`src/rtl/nn_pkg.sv`:
```
// Shared definitions for the neural-network datapath.
// Holds the 2-bit phase encoding decoded by both the layer sequencer and
// the layer datapath, so that both sides agree on the state values.
package nn_pkg;

    typedef enum logic [1:0] {
        ST_IN   = 2'b00,
        ST_BUFF = 2'b01,
        ST_OUT  = 2'b10,
        ST_DONE = 2'b11
    } state_t;

endpackage

```
`src/rtl/rise_detect.sv`:
```
// Rising-edge detector for a level strobe.
// Ports:
//   clk    - clock, rising edge
//   reset  - synchronous, active-high
//   strobe - level input
//   rise   - high for the cycle in which strobe is high and was low at the
//            previous edge
// The history register resets to 1 so a strobe held high through reset
// does not produce a spurious edge: it must drop and return first.
module rise_detect (
    input  logic clk,
    input  logic reset,
    input  logic strobe,
    output logic rise
);

    logic strobe_q_reg;

    always_ff @(posedge clk) begin
        if (reset) begin
            strobe_q_reg <= 1'b1;
        end else begin
            strobe_q_reg <= strobe;
        end
    end

    assign rise = strobe & ~strobe_q_reg;

endmodule

```
`src/rtl/layer_sequencer.sv`:
```
// Multi-layer phase controller: IN -> (BUFF -> OUT) x N_LAYERS -> DONE.
// Ports:
//   clk, reset   - clock and synchronous active-high reset
//   changes      - level strobe; only its rising edge advances the sequence
//   finished     - abort request from OUT (returns to IN, layer holds)
//   beat_valid   - one data beat accepted this cycle
//   state        - current phase (nn_pkg encoding)
//   layer        - current layer index
//   beat_cnt     - beats counted in the current phase (saturating)
//   phase_start  - one-cycle pulse in the first cycle of a BUFF or OUT phase
//   done         - high exactly while state is DONE
module layer_sequencer
    import nn_pkg::*;
#(
    parameter int N_LAYERS = 3,
    parameter int N_BEATS  = 8,
    parameter int LAYER_W  = 2,
    parameter int BEAT_W   = 4
) (
    input  logic               clk,
    input  logic               reset,
    input  logic               changes,
    input  logic               finished,
    input  logic               beat_valid,
    output logic [1:0]         state,
    output logic [LAYER_W-1:0] layer,
    output logic [BEAT_W-1:0]  beat_cnt,
    output logic               phase_start,
    output logic               done
);

    localparam logic [LAYER_W-1:0] LAST_LAYER = LAYER_W'(N_LAYERS - 1);
    localparam logic [BEAT_W-1:0]  LAST_BEAT  = BEAT_W'(N_BEATS - 1);
    localparam logic [BEAT_W-1:0]  BEAT_MAX   = {BEAT_W{1'b1}};

    state_t             state_reg, state_next;
    logic [LAYER_W-1:0] layer_reg, layer_next;
    logic [BEAT_W-1:0]  beat_cnt_reg, beat_cnt_next;
    logic               phase_start_reg, phase_start_next;
    logic               rise;

    rise_detect u_changes_rise (
        .clk    (clk),
        .reset  (reset),
        .strobe (changes),
        .rise   (rise)
    );

    always_comb begin
        state_next = state_reg;
        layer_next = layer_reg;

        case (state_reg)
            ST_IN: begin
                if (rise) begin
                    state_next = ST_BUFF;
                    layer_next = '0;
                end
            end
            ST_BUFF: begin
                // An early close and the terminal beat in the same cycle
                // both lead to OUT, so a single transition covers both.
                if (rise) begin
                    state_next = ST_OUT;
                end else if (beat_valid && (beat_cnt_reg == LAST_BEAT)) begin
                    state_next = ST_OUT;
                end
            end
            ST_OUT: begin
                // rise takes priority over an abort in the same cycle.
                if (rise) begin
                    if (layer_reg == LAST_LAYER) begin
                        state_next = ST_DONE;
                    end else begin
                        state_next = ST_BUFF;
                        layer_next = layer_reg + LAYER_W'(1);
                    end
                end else if (finished) begin
                    state_next = ST_IN;
                end
            end
            ST_DONE: begin
                state_next = ST_IN;
            end
            default: begin
                state_next = ST_IN;
            end
        endcase
    end

    always_comb begin
        beat_cnt_next = beat_cnt_reg;
        // A beat arriving on a transition cycle belongs to neither phase.
        if (state_next != state_reg) begin
            beat_cnt_next = '0;
        end else if ((state_reg == ST_BUFF) || (state_reg == ST_OUT)) begin
            if (beat_valid && (beat_cnt_reg != BEAT_MAX)) begin
                beat_cnt_next = beat_cnt_reg + BEAT_W'(1);
            end
        end else begin
            beat_cnt_next = '0;
        end
    end

    always_comb begin
        phase_start_next = (state_next != state_reg) &&
                           ((state_next == ST_BUFF) || (state_next == ST_OUT));
    end

    always_ff @(posedge clk) begin
        if (reset) begin
            state_reg       <= ST_IN;
            layer_reg       <= '0;
            beat_cnt_reg    <= '0;
            phase_start_reg <= 1'b0;
        end else begin
            state_reg       <= state_next;
            layer_reg       <= layer_next;
            beat_cnt_reg    <= beat_cnt_next;
            phase_start_reg <= phase_start_next;
        end
    end

    assign state       = state_reg;
    assign layer       = layer_reg;
    assign beat_cnt    = beat_cnt_reg;
    assign phase_start = phase_start_reg;
    assign done        = (state_reg == ST_DONE);

endmodule

```
`config.mk`:
```
export PLATFORM = asap7
export DESIGN_NAME = layer_sequencer
export DESIGN_NICKNAME = d
export VERILOG_FILES = /design/src/rtl/nn_pkg.sv /design/src/rtl/rise_detect.sv /design/src/rtl/layer_sequencer.sv
export SDC_FILE = /design/constraint.sdc
export NUM_CORES = 1
export LEC_CHECK = 0
export BUFFER_PORTS_ARGS = -buffer_cell BUFx2_ASAP7_75t_R
export CAP_MARGIN = 20
export CORE_MARGIN = 1.5
export CORE_UTILIZATION = 37
export CORNER = TC
export DETAILED_ROUTE_END_ITERATION = 12
export HOLD_SLACK_MARGIN = 10.0
export PLACE_DENSITY_LB_ADDON = 0.15
export REMOVE_ABC_BUFFERS = 1
export SYNTH_ARGS = -nofsm -noshare
export SYNTH_HDL_FRONTEND = slang
export SYNTH_HIERARCHICAL = 1
export SYNTH_MINIMUM_KEEP_SIZE = 0
export SYNTH_SLANG_ARGS = --single-unit
```
`constraint.sdc`:
```
# times in ps, capacitances in fF
create_clock -name clk -period 465 [get_ports clk]
set_clock_uncertainty 10 [all_clocks]
set_input_delay 93 -clock clk [delete_from_list [all_inputs] [get_ports clk]]
set_output_delay 93 -clock clk [all_outputs]
set_load 0.5 [all_outputs]
```
==> qor.json, run 1 <==
{
  "final_layout_size_suffix_gt1_share_pct": 45.3,
  "synth.cell_area_sq_um": 8.00,
  "synth-seq-cells": 10,
  "clock_tree.root_cell": "BUFx2_ASAP7_75t_R",
  "largest_register_ffs": 4,
  "worst_ep_arrival_time_ps": 190,
  "layout-area-overhead-vs-synth_pct": 22.6,
  "timing.critical_path.cells": "NOR2x1, BUFx2",
  "rr_endpoint": "beat_cnt[2]$_SDFFE_PP0P_",
  "leakage_power_summed_over_all_cells_nw": 8.98,
  "max_freq_ghz": 3.41,
  "synth-seq-area-share_pct": 36.4,
  "num_io_pins": 15,
  "cts_max_level": 1,
  "initial_utilization_pct": 40.4,
  "finalWorstPathRequiredPeriod_ps": 293,
  "gr-usage-all-layers_pct": 3.22,
  "num-nets-final": 81,
  "gr-total-overflow": 0,
  "clock-sinks": 10,
  "clk_latency_ps": 40,
  "avgSynthCellArea_sq_um": 0.133,
  "cp-end-kind": "output port",
  "via_count": 585,
  "cellPowerDensity_mw_per_mm2": 5150,
  "port_buffers": 14,
  "synth_warnings": 33,
  "place_congestion": 0.464,
  "drc": 0,
  "crit_path_max_incr_delay_ps": 98,
  "cts_repair_resize_count": 0,
  "number_of_failing_hold_endpoints_at_the_final_stage": 0,
  "hold_worst_slack_ps": 50.3,
  "clock_path_buffers": 2,
  "dp_worst_setup_slack_ps": 212,
  "core_area_sq_um": 19.8,
  "finalSetupTns_ps": 0,
  "crit_path_top_delay_cell": "DFFHQNx1_ASAP7_75t_R",
  "startpoint": "state[0]$_SDFF_PP0_",
  "postCtsSetupBuffers": 0,
  "antennaDiodeCount": 0,
  "chipWidth_um": 7.65,
  "finalWorstSetupSlack_ps": 172,
  "reg2reg_from": "state[0]$_SDFF_PP0_",
  "cts_tree": "done",
  "status": "finished clean",
  "clk_transition_reported_paths_ps": 21,
  "grt_pass1_wl_um": 238,
  "crit_type": "reg -> out",
  "finalCritPeriodShare_pct": 63.1,
  "chipHeight_um": 7.65,
  "setup.worst_path.start_class": "flop",
  "detail_route.wl_per_cell_um": 1.31,
  "grt_setup_unrepaired": "false",
  "yosysUniqueCellTypes": 25,
  "dp.final_hpwl_um": 109,
  "irDropWorstVdd_mv": 1.26,
  "hold_path.class": "reg -> reg",
  "site_row_count": 16,
  "timing.slew.headroom_pct": 66.4,
  "r2r_slack_ps": 226,
  "detail_route.first_pass.iterations": 2,
  "crit_required_ps": 362,
  "crit_family": "flip-flops",
  "tritoncts.num_buffers": 3,
  "avgViaCountPerCell": 5.47,
  "max_cap_viols": 0,
  "holdPathStages": 1,
  "tightest_slew_ps": 108,
  "timing.reg2reg.worst_path_depth": 4,
  "die_area_sq_um": 58.5,
  "slew_violations": 0,
  "timing.hold.worst.start": "beat_cnt[3]$_SDFFE_PP0P_",
  "p_total_uw": 50.6,
  "routed_wl_um": 140,
  "number_of_global_route_vias_before_repair": 558,
  "grt_max_degree": 10,
  "setup_violations": 0,
  "worstHoldEndpoint": "beat_cnt[3]$_SDFFE_PP0P_",
  "worstPathMaxFanout": 8,
  "detailedRoute.firstIterationViolations": 21,
  "syn_inst": 60,
  "postCtsHoldBufs": 0,
  "timing.critical_path.buf_inv": 1,
  "detail-route-antenna-nets": 0
}
[Yosys cell counts]
cell type | instances | share of area (%)
NAND2x1_ASAP7_75t_R | 2 | 2.2
AND4x1_ASAP7_75t_R | 1 | 1.3
INVx8_ASAP7_75t_R | 1 | 1.8
AND5x1_ASAP7_75t_R | 2 | 2.9
BUFx6f_ASAP7_75t_R | 1 | 1.8
DFFHQNx1_ASAP7_75t_R | 10 | 36
INVx1_ASAP7_75t_R | 9 | 4.9
AND2x2_ASAP7_75t_R | 2 | 2.2
BUFx12f_ASAP7_75t_R | 1 | 3.3
AOI211x1_ASAP7_75t_R | 2 | 4.4
AO21x1_ASAP7_75t_R | 2 | 2.2
NOR3x1_ASAP7_75t_R | 1 | 2.0
OR2x2_ASAP7_75t_R | 1 | 1.1
OR3x1_ASAP7_75t_R | 2 | 2.2
OR4x2_ASAP7_75t_R | 1 | 1.5
NOR2x1_ASAP7_75t_R | 2 | 2.2
OR2x6_ASAP7_75t_R | 1 | 2.2
AND3x1_ASAP7_75t_R | 1 | 1.1
XNOR2x1_ASAP7_75t_R | 1 | 2.2
BUFx2_ASAP7_75t_R | 1 | 0.91
OR4x1_ASAP7_75t_R | 3 | 3.8
OA211x2_ASAP7_75t_R | 4 | 5.8
INVx3_ASAP7_75t_R | 1 | 0.91
OA21x2_ASAP7_75t_R | 5 | 6.4
AOI21x1_ASAP7_75t_R | 3 | 4.4
[power by group]
part	total, mW	switching [mW]	leakage (nW)	internal, mW
logic	0.00427	0.00207	6.44	0.00219
clock network	0.0198	0.00932	0.341	0.0105
registers	0.0265	0.000703	2.20	0.0258
[worst max path at each step]
stage / to / cells past startpoint
4_1_cts: done / 2
5_1_grt: done / 2
2_1_floorplan: beat_cnt[0]$_SDFFE_PP0P_ / 4
3_5_place_dp: layer[1]$_SDFFE_PP0P_ / 5
3_3_place_gp: layer[1]$_SDFFE_PP0P_ / 5
6_report: done / 2
[cells in the final DEF (no fill, tap or decap), types with 2 or more instances in the layout]
cell type and n:
AND2x2_ASAP7_75t_R 2, AND5x1_ASAP7_75t_R 2, AO21x1_ASAP7_75t_R 2, AOI211x1_ASAP7_75t_R 2, AOI21x1_ASAP7_75t_R 3, BUFx2_ASAP7_75t_R 17
DFFHQNx1_ASAP7_75t_R 10, INVx1_ASAP7_75t_R 9, NAND2x1_ASAP7_75t_R 2, NOR2x1_ASAP7_75t_R 2, OA211x2_ASAP7_75t_R 4, OA21x2_ASAP7_75t_R 5
OR3x1_ASAP7_75t_R 2, OR4x1_ASAP7_75t_R 3
[layer usage]
layer | routed length (um) | track usage (%)
M6 | 0 | 0
M5 | 8 | 2.01
M4 | 10 | 1.34
M2 | 59 | 7.01
M7 | 0 | 0
M3 | 61 | 5.55
[kinds of logic after synthesis]
kind of cell / Yosys count / share of synthesized area (%)
AND/OR/NAND/NOR: 19 / 24.6
AO/OA/AOI/OAI: 16 / 23.1
buffers and inverters: 14 / 13.7
flip-flops: 10 / 36.4
XOR/XNOR: 1 / 2.19
[final cells by class]
cell class	count	area, sq um
Tap cell	32	0.933
Sequential cell	10	2.92
Multi-Input combinational cell	36	3.99
Timing Repair Buffer	14	1.02
Clock buffer	4	0.335
Inverter	11	0.612
Fill cell	103	10.0
[stage by stage]
stage	instances	util (%)	instance area [sq um]
global route	107	49.5	9.81
floorplan	57	-	7.52
global placement	103	47.8	9.48
finish	107	49.5	9.81
CTS	107	49.5	9.81
detailed placement	103	47.8	9.48
Note: power is estimated with default switching activity, not from simulation.
==> run 2: changes to the inputs <==
- ABC_AREA: unset -> 1
- clock period: 465 -> 244 ps (I/O delays scaled with it)
==> qor.json, run 2 <==
{
  "cp-end-kind": "output port",
  "synth.top_cells.by_area": "DFFHQNx1_ASAP7_75t_R 28%, OAI21x1_ASAP7_75t_R 8.8%, AOI21x1_ASAP7_75t_R 7.7%",
  "detailed_place.area": {"value": 12.6, "unit": "sq um", "change": "+33%"},
  "detail-route-antenna-nets": {"value": 0, "change": "unchanged"},
  "synth-seq-area-share": {"value": 27.5, "unit": "%", "change": "-8.9 points"},
  "clk_transition_reported_paths": {"value": 19, "unit": "ps", "change": "-2 ps"},
  "yosys_most_used_dff": "DFFHQNx1_ASAP7_75t_R",
  "clock-sinks": {"value": 10, "change": "unchanged"},
  "mostFrequentLayoutCells": "17 x BUFx2_ASAP7_75t_R, 12 x INVx1_ASAP7_75t_R, 9 x DFFHQNx1_ASAP7_75t_R",
  "finalWorstPathRequiredPeriod_ps": 234,
  "yosys.area_share.xor_xnor": {"value": 4.54, "unit": "%", "change": "+2.4 points"},
  "worstPathMaxFanout": {"value": 3, "change": "-5"},
  "dp.final_hpwl": {"value": 147, "unit": "um", "change": "+35%"},
  "gr-total-overflow": {"value": 0, "change": "unchanged"},
  "holdPathStages": {"value": 2, "change": "+1"},
  "via_count": {"value": 678, "change": "+16%"},
  "synth.cells.most_frequent": "12 x INVx1_ASAP7_75t_R, 10 x DFFHQNx1_ASAP7_75t_R, 8 x OAI21x1_ASAP7_75t_R",
  "timing.reg2reg.worst_path_depth": {"value": 7, "change": "+3"},
  "cellPowerDensity": {"value": 7180, "unit": "mW/mm^2", "change": "+39%"},
  "antennaDiodeCount": {"value": 0, "change": "unchanged"},
  "crit_path_top_delay_cell": "DFFHQNx1_ASAP7_75t_R",
  "clock_path_buffers": {"value": 2, "change": "unchanged"},
  "stdcell_area": {"value": 13.0, "unit": "sq um", "change": "+32%"},
  "timing.hold.worst.start": "reset",
  "largest_register_ffs": {"value": 4, "change": "unchanged"},
  "routed_wl": {"value": 162, "unit": "um", "change": "+16%"},
  "rr_endpoint": "phase_start$_SDFF_PP0_",
  "syn_inst": {"value": 82, "change": "+37%"},
  "num-nets-final": {"value": 109, "change": "+35%"},
  "finalCritPeriodShare_pct": 95.8,
  "setup_violations": {"value": 0, "change": "unchanged"},
  "grt_setup_unrepaired": "false",
  "avgSynthCellArea": {"value": 0.129, "unit": "sq um", "change": "-3.1%"},
  "slew_violations": {"value": 0, "change": "unchanged"},
  "status": "finished clean",
  "avgViaCountPerCell": {"value": 4.84, "change": "-11%"},
  "clock_tree.root_cell": "BUFx2_ASAP7_75t_R",
  "port_buffers": {"value": 14, "change": "unchanged"},
  "yosys.cell_count.top_type": "INVx1_ASAP7_75t_R",
  "irDropWorstVdd": {"value": 2.81, "unit": "mV", "change": "+120%"},
  "hold_path.class": "in -> reg",
  "place_congestion": {"value": 0.478, "change": "+3.1%"},
  "setup.worst_path.start_class": "flop",
  "synth.cell_area": {"value": 10.6, "unit": "sq um", "change": "+32%"},
  "async_flop_share": {"value": 0, "unit": "%", "change": "unchanged"},
  "max_freq_ghz": 4.28,
  "largest_area_contributor_in_the_netlist": "DFFHQNx1_ASAP7_75t_R",
  "chipHeight": {"value": 8.35, "unit": "um", "change": "+9.2%"},
  "synthSimpleGateAreaFrac": {"value": 31.6, "unit": "%", "change": "+7.0 points"},
  "die_area": {"value": 69.8, "unit": "sq um", "change": "+19%"},
  "grt_max_degree": {"value": 8, "change": "-2"},
  "adder_cell_fraction_of_synth_area": {"value": 0, "unit": "%", "change": "unchanged"},
  "yosysUniqueCellTypes": {"value": 24, "change": "-4.0%"},
  "clk_latency": {"value": 39, "unit": "ps", "change": "about the same"},
  "p_total": {"value": 93.3, "unit": "uW", "change": "+84%"},
  "detail_route.first_pass.iterations": {"value": 2, "change": "unchanged"},
  "site_row_count": {"value": 19, "change": "+3"},
  "leakage_power_summed_over_all_cells": {"value": 12.1, "unit": "nW", "change": "+35%"},
  "crit_required": {"value": 185, "unit": "ps", "change": "-177 ps"},
  "crit_type": "reg -> out",
  "tritoncts.num_buffers": {"value": 3, "change": "unchanged"},
  "leading_cell_type_in_the_layout_fill_and_taps_excluded": "BUFx2_ASAP7_75t_R",
  "synth_warnings": {"value": 33, "change": "unchanged"},
  "detailedRoute.firstIterationViolations": {"value": 7, "change": "-67%"},
  "largest_family_of_logic_cells_by_synthesized_area": "simple AND/OR/NAND/NOR gates",
  "r2r_slack": {"value": 30, "unit": "ps", "change": "-196 ps"},
  "number_of_global_route_vias_before_repair": {"value": 650, "change": "+16%"},
  "cts_tree": "done",
  "timing.critical_path.cells": "BUFx3, INVx1, BUFx2",
  "chipWidth": {"value": 8.35, "unit": "um", "change": "+9.2%"},
  "timing.slew.headroom": {"value": 80.7, "unit": "%", "change": "+14 points"},
  "drc": {"value": 0, "change": "unchanged"},
  "layout-area-overhead-vs-synth": {"value": 22.6, "unit": "%", "change": "about the same"},
  "synth-compound-area-share": {"value": 22.0, "unit": "%", "change": "-1.1 points"},
  "number_of_failing_hold_endpoints_at_the_final_stage": {"value": 0, "change": "unchanged"},
  "final_layout_size_suffix_gt1_share": {"value": 48.0, "unit": "%", "change": "+2.7 points"},
  "grt_pass1_wl": {"value": 271, "unit": "um", "change": "+14%"},
  "worst_ep_arrival_time": {"value": 175, "unit": "ps", "change": "-15 ps"},
  "num_io_pins": {"value": 15, "change": "unchanged"},
  "share_of_the_synthesized_area_in_the_top_cell_type": {"value": 27.5, "unit": "%", "change": "-8.9 points"},
  "gr-usage-all-layers": {"value": 3.16, "unit": "%", "change": "-0.067 points"},
  "crit_path_max_incr_delay": {"value": 76, "unit": "ps", "change": "-23 ps"},
  "tightest_slew": {"value": 61.6, "unit": "ps", "change": "-46.0 ps"},
  "synth-seq-cells": {"value": 10, "change": "unchanged"},
  "postCtsHoldBufs": {"value": 0, "change": "unchanged"},
  "reg2reg_from": "u_changes_rise/strobe_q_reg$_SDFF_PP1_",
  "max_cap_viols": {"value": 0, "change": "unchanged"},
  "finalSetupTns": {"value": 0, "unit": "ps", "change": "unchanged"},
  "worstHoldEndpoint": "layer[1]$_SDFFE_PP0P_",
  "cts_max_level": {"value": 1, "change": "unchanged"},
  "core_area": {"value": 27.1, "unit": "sq um", "change": "+37%"},
  "initial_utilization": {"value": 39.0, "unit": "%", "change": "-1.3 points"},
  "detail_route.wl_per_cell": {"value": 1.16, "unit": "um", "change": "-12%"}
}
[run 2: changes by cell type after synthesis, moves of 3 or more]
cell	before	now
OA211x2_ASAP7_75t_R	4	0
NOR3x1_ASAP7_75t_R	1	4
AOI21x1_ASAP7_75t_R	3	7
OR4x1_ASAP7_75t_R	3	0
NOR2x2_ASAP7_75t_R	0	3
XOR2x2_ASAP7_75t_R	0	3
INVx1_ASAP7_75t_R	9	12
NOR2x1_ASAP7_75t_R	2	5
OAI21x1_ASAP7_75t_R	0	8
INVx2_ASAP7_75t_R	0	4
[run 2: what timing repair did]
| item | 4_1_cts | 5_1_grt |
|---|---|---|
| resized for setup | 1 | 0 |
| setup buffers | 0 | 1 |
| endpoints found under the setup margin | 1 | 1 |
| pin swaps | 0 | 0 |
[run 2: worst max-delay path: cells and delay by family, from the launching register on]
kind,cells,cell delay [ps]
buf+inv,3,59
flops,1,76
[run 2: how the worst max path moves through the flow]
stage	from	endpoint	slack, ps	cells past startpoint
floorplan	state[1]$_SDFF_PP0_	phase_start$_SDFF_PP0_	9	5
global placement	changes	phase_start$_SDFF_PP0_	10	8
detailed placement	changes	phase_start$_SDFF_PP0_	8	8
CTS	state[1]$_SDFF_PP0_	done	2	3
global route	beat_cnt[0]$_SDFFE_PP0P_	beat_cnt[0]	5	3
finish	beat_cnt[1]$_SDFFE_PP0P_	beat_cnt[1]	10	3
[run 2: through the flow]
step                      setup slack [ps]  hold WS, ps  util, %  std cells
after floorplan                       9.17         33.5        -         79
after global placement                10.5         60.5     46.5        136
after detailed placement              7.81         61.4     46.5        136
after CTS                             1.92         16.0     47.3        139
after global routing                  4.73         15.1     47.9        140
final                                 10.3         16.2     47.9        140
[run 2: layout make-up]
class / instances / area [sq um]
clock buffer: 3 / 0.219
timing repair buffer: 20 / 1.60
sequential: 10 / 2.93
inverter: 18 / 0.962
tap: 38 / 1.11
fill: 165 / 14.2
multi-input combinational: 51 / 6.17
[run 2: layer usage]
| layer | wire length [um] | track usage [%] | vias up | share of wire, % |
|---|---|---|---|---|
| M1 | - | - | 293 | - |
| M2 | 71 | 6.74 | 345 | 44 |
| M3 | 65 | 5.29 | 31 | 40 |
| M4 | 18 | 2.68 | 9 | 11 |
| M5 | 6 | 0.969 | 0 | 3.7 |
| M6 | 0 | 0 | 0 | 0 |
| M7 | 0 | 0 | - | 0 |
[run 2: where the power goes]
part	switching [mW]	internal (mW)	leakage, nW	total [mW]
Combinational	0.00874	0.00607	9.69	0.0148
Clock	0.0158	0.0127	0.205	0.0284
Sequential	0.000746	0.0493	2.25	0.0500
[run 2: cells by family (layout without fill, tap and decap cells)]
| family | Yosys count | after routing |
|---|---|---|
| and+or+nand+nor | 27 | 27 |
| AOI/OAI and AO/OA | 21 | 21 |
| buffers and inverters | 21 | 41 |
| DFF | 10 | 10 |
| xor gates and xnor gates | 3 | 3 |
